## src/rtl/nibb_hex_tx_if.sv

```systemverilog
// Byte-wide valid/ready channel from the hex formatter to the UART transmitter.
//   tx_data  : ASCII character (master -> slave)
//   tx_valid : tx_data is valid (master -> slave)
//   tx_ready : transmitter can take a byte (slave -> master)
// A byte transfers on any cycle where tx_valid && tx_ready.
interface nibb_hex_tx_if;
  logic [7:0] tx_data;
  logic       tx_valid;
  logic       tx_ready;

  modport master (
    output tx_data,
    output tx_valid,
    input  tx_ready
  );

  modport slave (
    input  tx_data,
    input  tx_valid,
    output tx_ready
  );
endinterface

```

## src/rtl/nibb_hex_tx.sv

```systemverilog
// Formats a captured word as uppercase ASCII hex, most-significant nibble first,
// optionally followed by CR/LF, and streams it over a valid/ready byte channel.
//   clk     : system clock, rising edge
//   rst     : synchronous active-high reset
//   start   : request to send data_in; honoured only when idle
//   data_in : word to format, sampled on the accepted start cycle
//   busy    : high whenever a frame is in progress (including the done cycle)
//   done    : one-cycle pulse after the final character has transferred
//   tx      : byte channel to the UART transmitter (master side)
module nibb_hex_tx #(
  parameter int unsigned NIBBLES     = 4,
  parameter int unsigned APPEND_CRLF = 1
) (
  input  logic                   clk,
  input  logic                   rst,
  input  logic                   start,
  input  logic [4*NIBBLES-1:0]   data_in,
  output logic                   busy,
  output logic                   done,
  nibb_hex_tx_if.master          tx
);

  localparam int unsigned Width   = 4 * NIBBLES;
  // Three bits cover the largest legal nibble index (7).
  localparam logic [2:0]  CntInit = 3'(NIBBLES - 1);

  typedef enum logic [2:0] {
    StIdle,
    StHex,
    StCr,
    StLf,
    StDone
  } state_e;

  state_e             state_q, state_d;
  logic [Width-1:0]   shift_q, shift_d;
  logic [2:0]         cnt_q, cnt_d;

  function automatic logic [7:0] to_ascii(input logic [3:0] nib);
    if (nib < 4'hA) begin
      to_ascii = 8'h30 + {4'h0, nib};
    end else begin
      to_ascii = 8'h37 + {4'h0, nib};
    end
  endfunction

  always_ff @(posedge clk) begin
    if (rst) begin
      state_q <= StIdle;
      shift_q <= '0;
      cnt_q   <= '0;
    end else begin
      state_q <= state_d;
      shift_q <= shift_d;
      cnt_q   <= cnt_d;
    end
  end

  // tx_valid is constant within HEX/CR/LF, so a transfer is just tx_ready there.
  always_comb begin
    state_d = state_q;
    shift_d = shift_q;
    cnt_d   = cnt_q;
    unique case (state_q)
      StIdle: begin
        if (start) begin
          state_d = StHex;
          shift_d = data_in;
          cnt_d   = CntInit;
        end
      end
      StHex: begin
        if (tx.tx_ready) begin
          if (cnt_q != 3'd0) begin
            shift_d = shift_q << 4;
            cnt_d   = cnt_q - 3'd1;
          end else if (APPEND_CRLF != 0) begin
            state_d = StCr;
          end else begin
            state_d = StDone;
          end
        end
      end
      StCr: begin
        if (tx.tx_ready) state_d = StLf;
      end
      StLf: begin
        if (tx.tx_ready) state_d = StDone;
      end
      StDone: begin
        state_d = StIdle;
      end
      default: begin
        state_d = StIdle;
      end
    endcase
  end

  // Outputs decode registered state only; no path from tx_ready.
  always_comb begin
    tx.tx_valid = 1'b0;
    tx.tx_data  = 8'h00;
    busy        = (state_q != StIdle);
    done        = 1'b0;
    unique case (state_q)
      StIdle: begin
      end
      StHex: begin
        tx.tx_valid = 1'b1;
        tx.tx_data  = to_ascii(shift_q[Width-1 -: 4]);
      end
      StCr: begin
        tx.tx_valid = 1'b1;
        tx.tx_data  = 8'h0D;
      end
      StLf: begin
        tx.tx_valid = 1'b1;
        tx.tx_data  = 8'h0A;
      end
      StDone: begin
        done = 1'b1;
      end
      default: begin
      end
    endcase
  end

endmodule

```

## src/flat_wrapper.sv

```systemverilog
// flat-port wrapper written by rule: the top's interface ports become plain ports
module nibb_hex_tx_flat 
#(
  parameter int unsigned NIBBLES     = 4,
  parameter int unsigned APPEND_CRLF = 1
)
  (clk, rst, start, data_in, busy, done, tx_tx_data, tx_tx_valid, tx_tx_ready);
  nibb_hex_tx_if tx_i ();
  input  logic clk;
  input  logic rst;
  input  logic start;
  input  logic [4*NIBBLES-1:0] data_in;
  output logic busy;
  output logic done;
  output wire logic [$bits(tx_i.tx_data)-1:0] tx_tx_data;
  output wire logic [$bits(tx_i.tx_valid)-1:0] tx_tx_valid;
  input wire logic [$bits(tx_i.tx_ready)-1:0] tx_tx_ready;
  assign tx_tx_data = tx_i.tx_data;
  assign tx_tx_valid = tx_i.tx_valid;
  assign tx_i.tx_ready = tx_tx_ready;
  nibb_hex_tx #(.NIBBLES(NIBBLES), .APPEND_CRLF(APPEND_CRLF)) u_core (.clk(clk), .rst(rst), .start(start), .data_in(data_in), .busy(busy), .done(done), .tx(tx_i));
endmodule
```

## config.mk

```make
export PLATFORM = asap7
export DESIGN_NAME = nibb_hex_tx_flat
export DESIGN_NICKNAME = d
export VERILOG_FILES = /design/src/rtl/nibb_hex_tx_if.sv /design/src/rtl/nibb_hex_tx.sv /design/src/flat_wrapper.sv
export SDC_FILE = /design/constraint.sdc
export NUM_CORES = 1
export LEC_CHECK = 0
export ABC_CLOCK_PERIOD_IN_PS = 190
export BUFFER_PORTS_ARGS = -buffer_cell BUFx4_ASAP7_75t_R
export CAP_MARGIN = 20
export CORE_MARGIN = 1
export CORE_UTILIZATION = 50
export CORNER = BC
export CTS_CLUSTER_DIAMETER = 15
export CTS_CLUSTER_SIZE = 28
export DETAILED_ROUTE_END_ITERATION = 6
export PLACE_DENSITY_LB_ADDON = 0.15
export SLEW_MARGIN = 20
export SYNTH_ARGS = -nofsm -noshare
export SYNTH_HDL_FRONTEND = slang
export SYNTH_SLANG_ARGS = --single-unit
```

## constraint.sdc

```tcl
# times in ps, capacitances in fF
create_clock -name clk -period 190 [get_ports clk]
set_input_delay 38 -clock clk [delete_from_list [all_inputs] [get_ports clk]]
set_output_delay 38 -clock clk [all_outputs]
set_load 1 [all_outputs]
```

## After elaboration in Yosys (flattened, before gate mapping)

Index checks and enable logic that the tools add are counted.

| word-level totals | value |
|---|---|
| logic and storage cells | 42 |
| input bits | 20 |
| memory bits (read-only) | 0 |
| memories | 0 |
| RAM bits | 0 |
| latch bits | 0 |
| output and inout bits | 11 |
| register bits | 22 |

| operators by class | value |
|---|---|
| reductions and logical operators | 7 |
| eq/ne operators | 10 |
| bitwise gates (word level) | 0 |
| shift-type cells | 0 |
| add/subtract/negate cells | 3 |
| divide/modulo/power cells | 0 |
| $lt $le $gt $ge | 1 |
| multiply operators | 0 |
| mux-type cells | 18 |

Operators with widths:

| cell | count |
|---|---|
| $mux W16 | 3 |
| $pmux W16 S2 | 1 |
| $mux W3 | 8 |
| $pmux W8 S3 | 1 |
| $add A6 B4 Y7 const A | 2 |
| $pmux W3 S4 | 1 |
| $ne A2 B2 Y1 const B | 5 |
| $mux W8 | 1 |
| $eq A3 B2 Y1 const B | 2 |
| $pmux W3 S2 | 1 |
| $reduce_bool A3 Y1 | 2 |
| $reduce_and A5 Y1 | 1 |
| $lt A4 B4 Y1 const B | 1 |
| $reduce_and A4 Y1 | 1 |
| $eq A3 B1 Y1 const B | 1 |
| $eq A3 B3 Y1 const B | 1 |
| $logic_not A3 Y1 | 1 |
| $reduce_or A3 Y1 | 1 |
| $sub A3 B1 Y3 const B | 1 |
| $mux W1 | 2 |
| $ne A2 B1 Y1 const B | 1 |
| $reduce_bool A2 Y1 | 1 |

## Logic depth before layout (Yosys ltp)

Gate-level depths: netlist of the first run.

| logic depth | value |
|---|---|
| depth in word-level cells | 4 |
| mapped depth | 7 |
| mapped depth without buffers | 4 |

## Least setup slack after synthesis of the first run

OpenSTA, ideal clock, no wires.

| path | value |
|---|---|
| kind | register to output |
| from | register u_core.state_q[0] |
| to | output port tx_tx_data[0] |
| path slack | 18.2 ps |
| buffers on the path | 3 |
| stages on the path, launching flop included | 7 |
| arrival | 133.8 ps |
| cell sequence | DFFHQNx1 BUFx6f INVx2 BUFx3 AND2x2 BUFx3 AO21x1 |

| between the ends | value |
|---|---|
| word-level cells in the longest chain between the ends | 2 |
| elaborated cells between the ends (all ways) | 4 |
| those cells by class | 3 x eq/ne; 1 x mux |

Ends and longest elaborated chain:

| what | line | text |
|---|---|---|
| from (decl) | nibb_hex_tx.sv:35 | `state_e state_q, state_d;` |
| from (signal assigned) | nibb_hex_tx.sv:49 | `state_q <= StIdle;` |
| from (signal assigned) | nibb_hex_tx.sv:53 | `state_q <= state_d;` |
| $eq A3 B2 Y1 or $eq A3 B1 Y1 (tied branches) | nibb_hex_tx.sv:105 | `unique case (state_q)` |
| $pmux W8 S3 (*) | nibb_hex_tx.sv:105 |  |
| to (decl) | flat_wrapper.sv:15 | `output wire logic [$bits(tx_i.tx_data)-1:0] tx_tx_data;` |

Every way passes the cells marked *; elsewhere a longest branch is shown, timed or not.

## Final worst setup path of the first run

| path | value |
|---|---|
| from | register u_core.shift_q[13] |
| to | output port tx_tx_data[1] |

| between the ends | value |
|---|---|
| word-level cells in the longest chain between the ends | 3 |
| elaborated cells between the ends (all ways) | 5 |
| those cells by class | 2 x add/sub; 1 x order compare; 2 x mux |

Ends and longest elaborated chain:

| what | line | text |
|---|---|---|
| from (decl) | nibb_hex_tx.sv:36 | `logic [Width-1:0] shift_q, shift_d;` |
| from (signal assigned) | nibb_hex_tx.sv:54 | `shift_q <= shift_d;` |
| $add A6 B4 Y7, or another cell as far along | nibb_hex_tx.sv:43 | `to_ascii = 8'h37 + {4'h0, nib};` |
| $mux W8 (*) | nibb_hex_tx.sv:40 | `if (nib < 4'hA) begin` |
| $pmux W8 S3 (*) | nibb_hex_tx.sv:105 |  |

Marked as above.

==> flow_summary.ini, run 1 <==
[timing]
worst_slack_ps = -8.98
final.setup_skew_ps = 2.56
fmax_ghz = 5.03
worst_slew_pin_slew_ps = 94.4
setup_viol = 7
finalSetupTns_ps = -35.1
max_slew_margin = 0.705
timing.final.crit_share = 1.05
final_hold_viol_count = 0
slew_violations = 0
period_minus_slack_ps = 199
rsz0062_at_grt = yes

[placed_design]
numPortBuffers = 29
postPlaceCellArea_um2 = 24.3
gp_congestion = 0.484
dpl.hpwl_um = 309
post-place-ws_ps = 7.31
dp_cells = 239

[global_route]
track_usage = 0.0762
grtUsagem4 = 0.0288
use_m3 = 0.153
first_global_vias = 1577
grt_max_degree = 21
busiest_layer = M2
grt_pass1_wl_um = 691
gr-total-overflow = 0
grtUsagem2 = 0.172

[floorplanning]
ios = 31
initial_core_util = 0.525
rows = 23
coreArea_um2 = 39.6
die_w_um = 8.44
die_y_um = 8.44
dieArea_um2 = 71.3

[cells_and_area]
layout.nets = 240
fill_cells = 205
diodes = 0
final_cells = 265
syn_to_final_growth_pct = 32.1
drive_above_1_share = 0.557
design_area_um2 = 27.4

[power_and_ir_drop]
peakVddDrop_uv = 15200
p_per_area_mw_per_mm2 = 49600
power_mw = 1.36
leakagePower_nw = 19.0

[clock_tree]
clk_pin_slew_worst_paths_ps = 28
clock_path_buffers = 2
cts_tree = built
cts-buffers-inserted = 3
ctsHoldBuffers = 0
clock-sinks = 22
h-tree-depth = 1
clock-root-buffer = BUFx2
clkLatencyLatePin_ps = 35

[logic_synthesis]
synthCells = 171
syn_avg_cell_area_um2 = 0.121
syn-num-nets = 191
yosysTopAreaCell = DFFHQNx1
synth_seq_cells = 22
ys_top_cells_by_area = DFFHQNx1 (31%), OA21x2 (12%), OA211x2 (7.9%)
synth_area_um2 = 20.8
synth_warnings = 1
synth_cell_types = 29
synth_top_area_share = 0.309
seq_area_frac_synth = 0.309

[run_status]
outcome = finished, violations left
violations = setup timing

[worst_hold_path]
hp-class = input port to register

[route]
vias = 1725
drt_iter0_drc = 21
firstDrtPassIters = 2
wl_per_cell_um = 1.62
ant_nets = 0
routed_wirelength_um = 429
avgViaCountPerCell = 6.51
drc = 0

[flow_run]
maxCapViolCount = 0

[critical_path]
critPathKind = register to output port
critPathRequiredTime_ps = 152
end_kind = output port
cp_data_arrival_time_ps = 161
cp_max_fo = 4
start_kind = register
-- metal layers --
metal / up-vias / wire length [µm]
M2: 898 / 159
M5: 0 / 15
M7: - / 0
M4: 16 / 47
M1: 695 / -
M3: 116 / 208
M6: 0 / 0
-- timing repair --
item | in CTS | in global routing
setup buffers | 16 | 5
cloned | 0 | 1
gates resized for setup | 25 | 6
pin swaps | 5 | 5
endpoints found under the setup margin | 9 | 24
-- report_power, final --
| part | switching (mW) | leakage (nW) | internal, mW |
|---|---|---|---|
| clock network | 0.0552 | 0.217 | 0.0342 |
| logic | 0.394 | 15.1 | 0.510 |
| registers | 0.0610 | 3.68 | 0.305 |
-- state kept, by name (all words and copies together) (netlist names) --
signal          cells
u_core.state_q      3
u_core.cnt_q        3
u_core.shift_q     16
-- worst paths after layout --
kind,from,end,slack (ps),cells past startpoint
setup / recovery,u_core.shift_q[13],tx_tx_data[1],-9,5
hold reg to reg,u_core.cnt_q[2],u_core.cnt_q[2],41,1
hold / removal,rst,u_core.state_q[1],11,2
setup reg to reg,u_core.state_q[2],u_core.cnt_q[0],2,7
-- stage by stage --
step,hold WS (ps),utilization
floorplan,32.7,-
global placement,39.7,0.613
detailed placement,40.4,0.613
CTS,10.6,0.676
global route,10.2,0.693
finish,10.9,0.693
-- placed cells by master, fill, tap and decap left out, types with 3 or more instances in the layout --
master	instances
AND2x2	3
AND3x1	4
AND4x1	5
AO21x1	15
BUFx2	3
BUFx3	27
BUFx4	21
BUFx4f	5
BUFx6f	10
DFFHQNx1	19
DFFHQNx2	3
INVx1	20
NOR2x1	3
OA211x2	14
OA21x2	25
OAI21x1	13
OR4x1	4
-- final cells by class --
type / count / area [µm²] / share of cell area
multi-input combinational: 108 / 11.8 / 0.430
clock buffer: 4 / 0.335 / 0.0122
sequential: 22 / 6.46 / 0.236
tap: 46 / 1.34 / 0.0489
inverter: 22 / 1.02 / 0.0372
tie: 1 / 0.0437 / 0.00159
timing repair buffer: 62 / 6.43 / 0.234
-- critical path, cell delays in order, from the launching register on --
cell	delay (ps)
DFFHQNx1	50
INVx1	8
OR4x1	28
OAI21x1	7
OA211x2	20
BUFx6f	12
-- kinds of logic after synthesis --
kind of cell           count (synthesis)  synth area share
buffers and inverters                 40             0.134
XOR/XNOR                               2            0.0154
other                                  1           0.00211
AND/OR/NAND/NOR                       31             0.147
AO/OA/AOI/OAI                         75             0.392
flip-flops                            22             0.309
-- Yosys cell counts --
cell	instances
OR2x2	1
XNOR2x2	2
BUFx3	4
OA21x2	25
BUFx2	8
DFFHQNx1	22
AOI211x1	2
AO32x1	1
NOR2x1	3
NAND3x1	1
AND2x2	4
NAND2x2	1
AO211x2	1
AND3x1	5
NAND2x1	2
OAI21x1	13
OR3x1	2
OA211x2	14
OR5x1	1
TIELOx1	1
INVx2	1
BUFx6f	6
INVx1	21
AOI21x1	2
AND5x1	2
AO21x1	16
OR4x1	4
AND4x1	5
AO21x2	1
(Power assumes the default switching activity.)
==> inputs of run 2 (changes only) <==
ABC_CLOCK_PERIOD_IN_PS = 210   (was 190)
CORE_UTILIZATION = 45   (was 50)
clock period = 210 ps   (was 190 ps; I/O delays follow)
==> flow_summary.ini, run 2 (same netlist as run 1, synthesis figures left out) <==
[clock_tree]
clkLatencyLatePin_ps = 36
cts_tree = built
ctsHoldBuffers = 0
clk_pin_slew_worst_paths_ps = 30
clock-sinks = 22
cts-buffers-inserted = 3
h-tree-depth = 1
clock_path_buffers = 2
clock-root-buffer = BUFx2

[timing]
holdWs_ps = 14.0
worst_slack_ps = 4.25
rsz0062_at_grt = yes
finalSetupTns_ps = 0
final.setup_skew_ps = 2.78
max_slew_margin = 0.727
fmax_ghz = 4.86
setup_viol = 0
period_minus_slack_ps = 206
final_hold_viol_count = 0
worst_slew_pin_slew_ps = 87.2
timing.final.crit_share = 0.980
slew_violations = 0

[cells_and_area]
largest_registers = u_core.shift_q x16, u_core.cnt_q x3, u_core.state_q x3
top_register = u_core.shift_q
diodes = 0
design_area_um2 = 26.1
syn_to_final_growth_pct = 25.7
multi_input_area_um2 = 11.6
final_cells = 258
layout.nets = 231
layout_commonest_cell = BUFx4
utilization = 0.597
regArea_um2 = 6.49
largest_reg_flops = 16
fill_cells = 252
drive_above_1_share = 0.538
final_cell_mix = BUFx4 (27), OA21x2 (25), INVx1 (21)

[power_and_ir_drop]
power_mw = 1.15
peakVddDrop_uv = 7380
p_per_area_mw_per_mm2 = 44200
leakagePower_nw = 17.2

[run_status]
outcome = finished clean

[route]
ant_nets = 0
drt_iter0_drc = 28
vias = 1668
firstDrtPassIters = 3
wl_per_cell_um = 1.68
drc = 0
dr_wl_m4_um = 32
wl_m2_um = 166
routed_wirelength_um = 434
wl_m3_um = 217
avgViaCountPerCell = 6.47

[floorplanning]
coreArea_um2 = 43.7
rows = 24
die_w_um = 8.79
ios = 31
die_y_um = 8.79
initial_core_util = 0.475
dieArea_um2 = 77.3

[global_route]
first_global_vias = 1578
track_usage = 0.0686
grt_pass1_wl_um = 686
grt_max_degree = 25
gr-total-overflow = 0

[critical_path]
end_kind = output port
cp_slowest_stage_delay_ps = 52
crit_family = flip-flops
crit_chain = AO21x2 -> XNOR2x2 -> AO21x1 -> BUFx4f
cp_max_fo = 5
cp_data_arrival_time_ps = 164
critPathRequiredTime_ps = 168
critPathKind = register to output port
start_kind = register
cpMaxStageDelayCell = DFFHQNx2
critPathBufInv = 1

[placed_design]
numPortBuffers = 29
gp_congestion = 0.513
postPlaceCellArea_um2 = 24.0
dpl.hpwl_um = 305
post-place-ws_ps = 25.2
dp_cells = 237

[flow_run]
maxCapViolCount = 0

[worst_hold_path]
hp-class = input port to register
[run 2: cell count changes in the layout (fill, tap and decap cells not counted)]
cell,change
AND3x1,+1
AND3x4,-1
BUFx2,+1
BUFx3,-7
BUFx4,+6
BUFx4f,-4
BUFx6f,-6
DFFHQNx1,-2
DFFHQNx2,+2
INVx1,+1
INVx2,-1
INVx3,+1
OR2x2,+1
OR2x6,-1
[run 2: per-layer routing]
metal | vias up | track usage | part of all wire
M1 | 677 | - | -
M2 | 898 | 0.140 | 0.38
M4 | 17 | 0.0220 | 0.074
M3 | 76 | 0.143 | 0.50
M7 | - | 0 | 0
M6 | 0 | 0 | 0
M5 | 0 | 0.0264 | 0.039
[run 2: area by class of cell]
| type | instances | area share |
|---|---|---|
| multi-input combinational | 108 | 0.444 |
| sequential | 22 | 0.249 |
| timing repair buffer | 53 | 0.202 |
| tap | 48 | 0.0536 |
| inverter | 22 | 0.0385 |
| clock buffer | 3 | 0.00838 |
| clock inverter | 1 | 0.00279 |
| tie | 1 | 0.00168 |
[run 2: worst paths after layout]
kind	startpoint	to	slack [ps]	cells after the start
worst max-delay path	u_core.shift_q[14]	tx_tx_data[0]	4	4
worst min-delay path	rst	u_core.state_q[1]	14	2
worst max register to register	u_core.state_q[2]	u_core.shift_q[14]	14	6
worst min register to register	u_core.cnt_q[2]	u_core.cnt_q[2]	41	1
[run 2: repair_timing]
action	in CTS	in global routing
setup buffers	9	8
pin swaps	1	3
endpoints found under the setup margin	7	4
cloned	0	1
resized for setup	11	5
[run 2: power breakdown]
group / internal [mW] / switching, mW / total (mW) / leakage [nW]
sequential: 0.278 / 0.0619 / 0.340 / 3.76
combinational: 0.406 / 0.333 / 0.739 / 13.2
clock: 0.0224 / 0.0528 / 0.0752 / 0.179
total: 0.706 / 0.448 / 1.15 / 17.2
[run 2: worst reg2reg max path: cells and delay by family (launching register included)]
kind	cells	stage delay [ps]
AO/OA/AOI/OAI	2	55
buffers and inverters	2	34
flip-flops	1	50
AND/OR/NAND/NOR	2	50
==> inputs of run 3 (changes only) <==
ABC_CLOCK_PERIOD_IN_PS = unset   (was 210)
CORE_MARGIN = 2   (was 1)
PLACE_DENSITY = 0.77   (was unset)
PLACE_DENSITY_LB_ADDON = unset   (was 0.15)
==> flow_summary.ini, run 3 (same netlist as run 1, synthesis figures left out) <==
[placed_design]
gp_congestion = 0.519
dpl.hpwl_um = 339
numPortBuffers = 29

[power_and_ir_drop]
leakagePower_nw = 16.2
p_per_area_mw_per_mm2 = 43900
power_mw = 1.11
peakVddDrop_uv = 9050

[critical_path]
cp_data_arrival_time_ps = 165
cp_max_fo = 4
start_kind = register
critPathRequiredTime_ps = 168
crit_family = flip-flops
critPathBufInv = 2
cp_slowest_stage_delay_ps = 50
critPathKind = register to output port
crit_chain = INVx1 -> OR4x1 -> OAI21x1 -> OA211x2 -> BUFx6f
end_kind = output port
cpMaxStageDelayCell = DFFHQNx2

[flow_run]
maxCapViolCount = 0

[clock_tree]
cts-buffers-inserted = 3
clock_path_buffers = 2
h-tree-depth = 1
clk_pin_slew_worst_paths_ps = 31
clkLatencyLatePin_ps = 37
clock-root-buffer = BUFx2
clock-sinks = 22
cts_tree = built

[cells_and_area]
layout.nets = 223
top_register = u_core.shift_q
layout_commonest_cell = BUFx4
syn_to_final_growth_pct = 21.9
drive_above_1_share = 0.515
largest_reg_flops = 16
fill_cells = 241
largest_registers = u_core.shift_q x16, u_core.cnt_q x3, u_core.state_q x3
final_cell_mix = BUFx4 (28), OA21x2 (25), INVx1 (21)
diodes = 0

[floorplanning]
dieArea_um2 = 116
die_w_um = 10.8
initial_core_util = 0.478
ios = 31
coreArea_um2 = 43.4
rows = 24
die_y_um = 10.8

[timing]
rsz0062_at_grt = yes
worst_slew_pin_slew_ps = 86.8
timing.final.crit_share = 0.987
fmax_ghz = 4.82
final.setup_skew_ps = 2.69
max_slew_margin = 0.729
finalSetupTns_ps = 0
period_minus_slack_ps = 207
slew_violations = 0
setup_viol = 0
final_hold_viol_count = 0

[global_route]
grt_max_degree = 21
first_global_vias = 1625
track_usage = 0.0470
grt_pass1_wl_um = 706
gr-total-overflow = 0

[worst_hold_path]
hp-class = input port to register

[route]
ant_nets = 0
wl_per_cell_um = 1.76
drc = 0
drt_iter0_drc = 33
firstDrtPassIters = 3
avgViaCountPerCell = 6.40
routed_wirelength_um = 441
vias = 1601

[run_status]
outcome = finished clean
## run 3: final timing paths
kind                                         start           endpoint  slack (ps)  depth (start not counted)
worst max-delay path            u_core.shift_q[13]      tx_tx_data[1]           3                          5
worst min-delay path                           rst  u_core.state_q[1]          14                          2
worst max register to register   u_core.state_q[2]  u_core.shift_q[8]          15                          7
worst min register to register     u_core.cnt_q[2]    u_core.cnt_q[2]          42                          1
## run 3: cell type report
| class | count | area [µm²] | share of cell area |
|---|---|---|---|
| Tap cell | 48 | 1.40 | 0.0553 |
| Sequential cell | 22 | 6.47 | 0.256 |
| Multi-Input combinational cell | 108 | 11.6 | 0.458 |
| Tie cell | 1 | 0.0437 | 0.00173 |
| Clock buffer | 3 | 0.219 | 0.00864 |
| Clock inverter | 1 | 0.0729 | 0.00288 |
| Timing Repair Buffer | 45 | 4.52 | 0.179 |
| Inverter | 22 | 0.991 | 0.0392 |
## run 3: metal layers
layer,wire length [µm],global-route usage,vias up
M1,-,-,661
M2,150,0.0919,827
M3,225,0.0965,93
M4,43,0.0198,20
M5,21,0.0197,0
M6,0,0,0
M7,0,0,-
## run 3: repair_timing
| action | in CTS | in global routing |
|---|---|---|
| hold buffers | 0 | 0 |
| endpoints found under the setup margin | 7 | 4 |
| pin swaps | 1 | 2 |
| setup buffers | 8 | 1 |
| cloned | 0 | 0 |
| gates resized for setup | 5 | 5 |
## run 3: power by group
part | leakage [nW] | total [mW] | internal, mW | switching (mW)
Clock | 0.179 | 0.0762 | 0.0224 | 0.0538
Combinational | 12.3 | 0.700 | 0.375 | 0.326
Sequential | 3.72 | 0.333 | 0.277 | 0.0564
Total | 16.2 | 1.11 | 0.674 | 0.436
## run 3: through the flow
step	instance area, µm²	hold slack [ps]	cells	setup slack, ps	util
after global placement	24.2	40.0	239	28.3	0.557
after global routing	25.3	13.6	250	-1.86	0.583
after CTS	25.2	14.0	251	0.622	0.581
after detailed placement	24.2	40.3	239	25.0	0.557
final	25.3	14.3	250	2.70	0.583
after floorplan	20.8	36.7	171	34.2	-
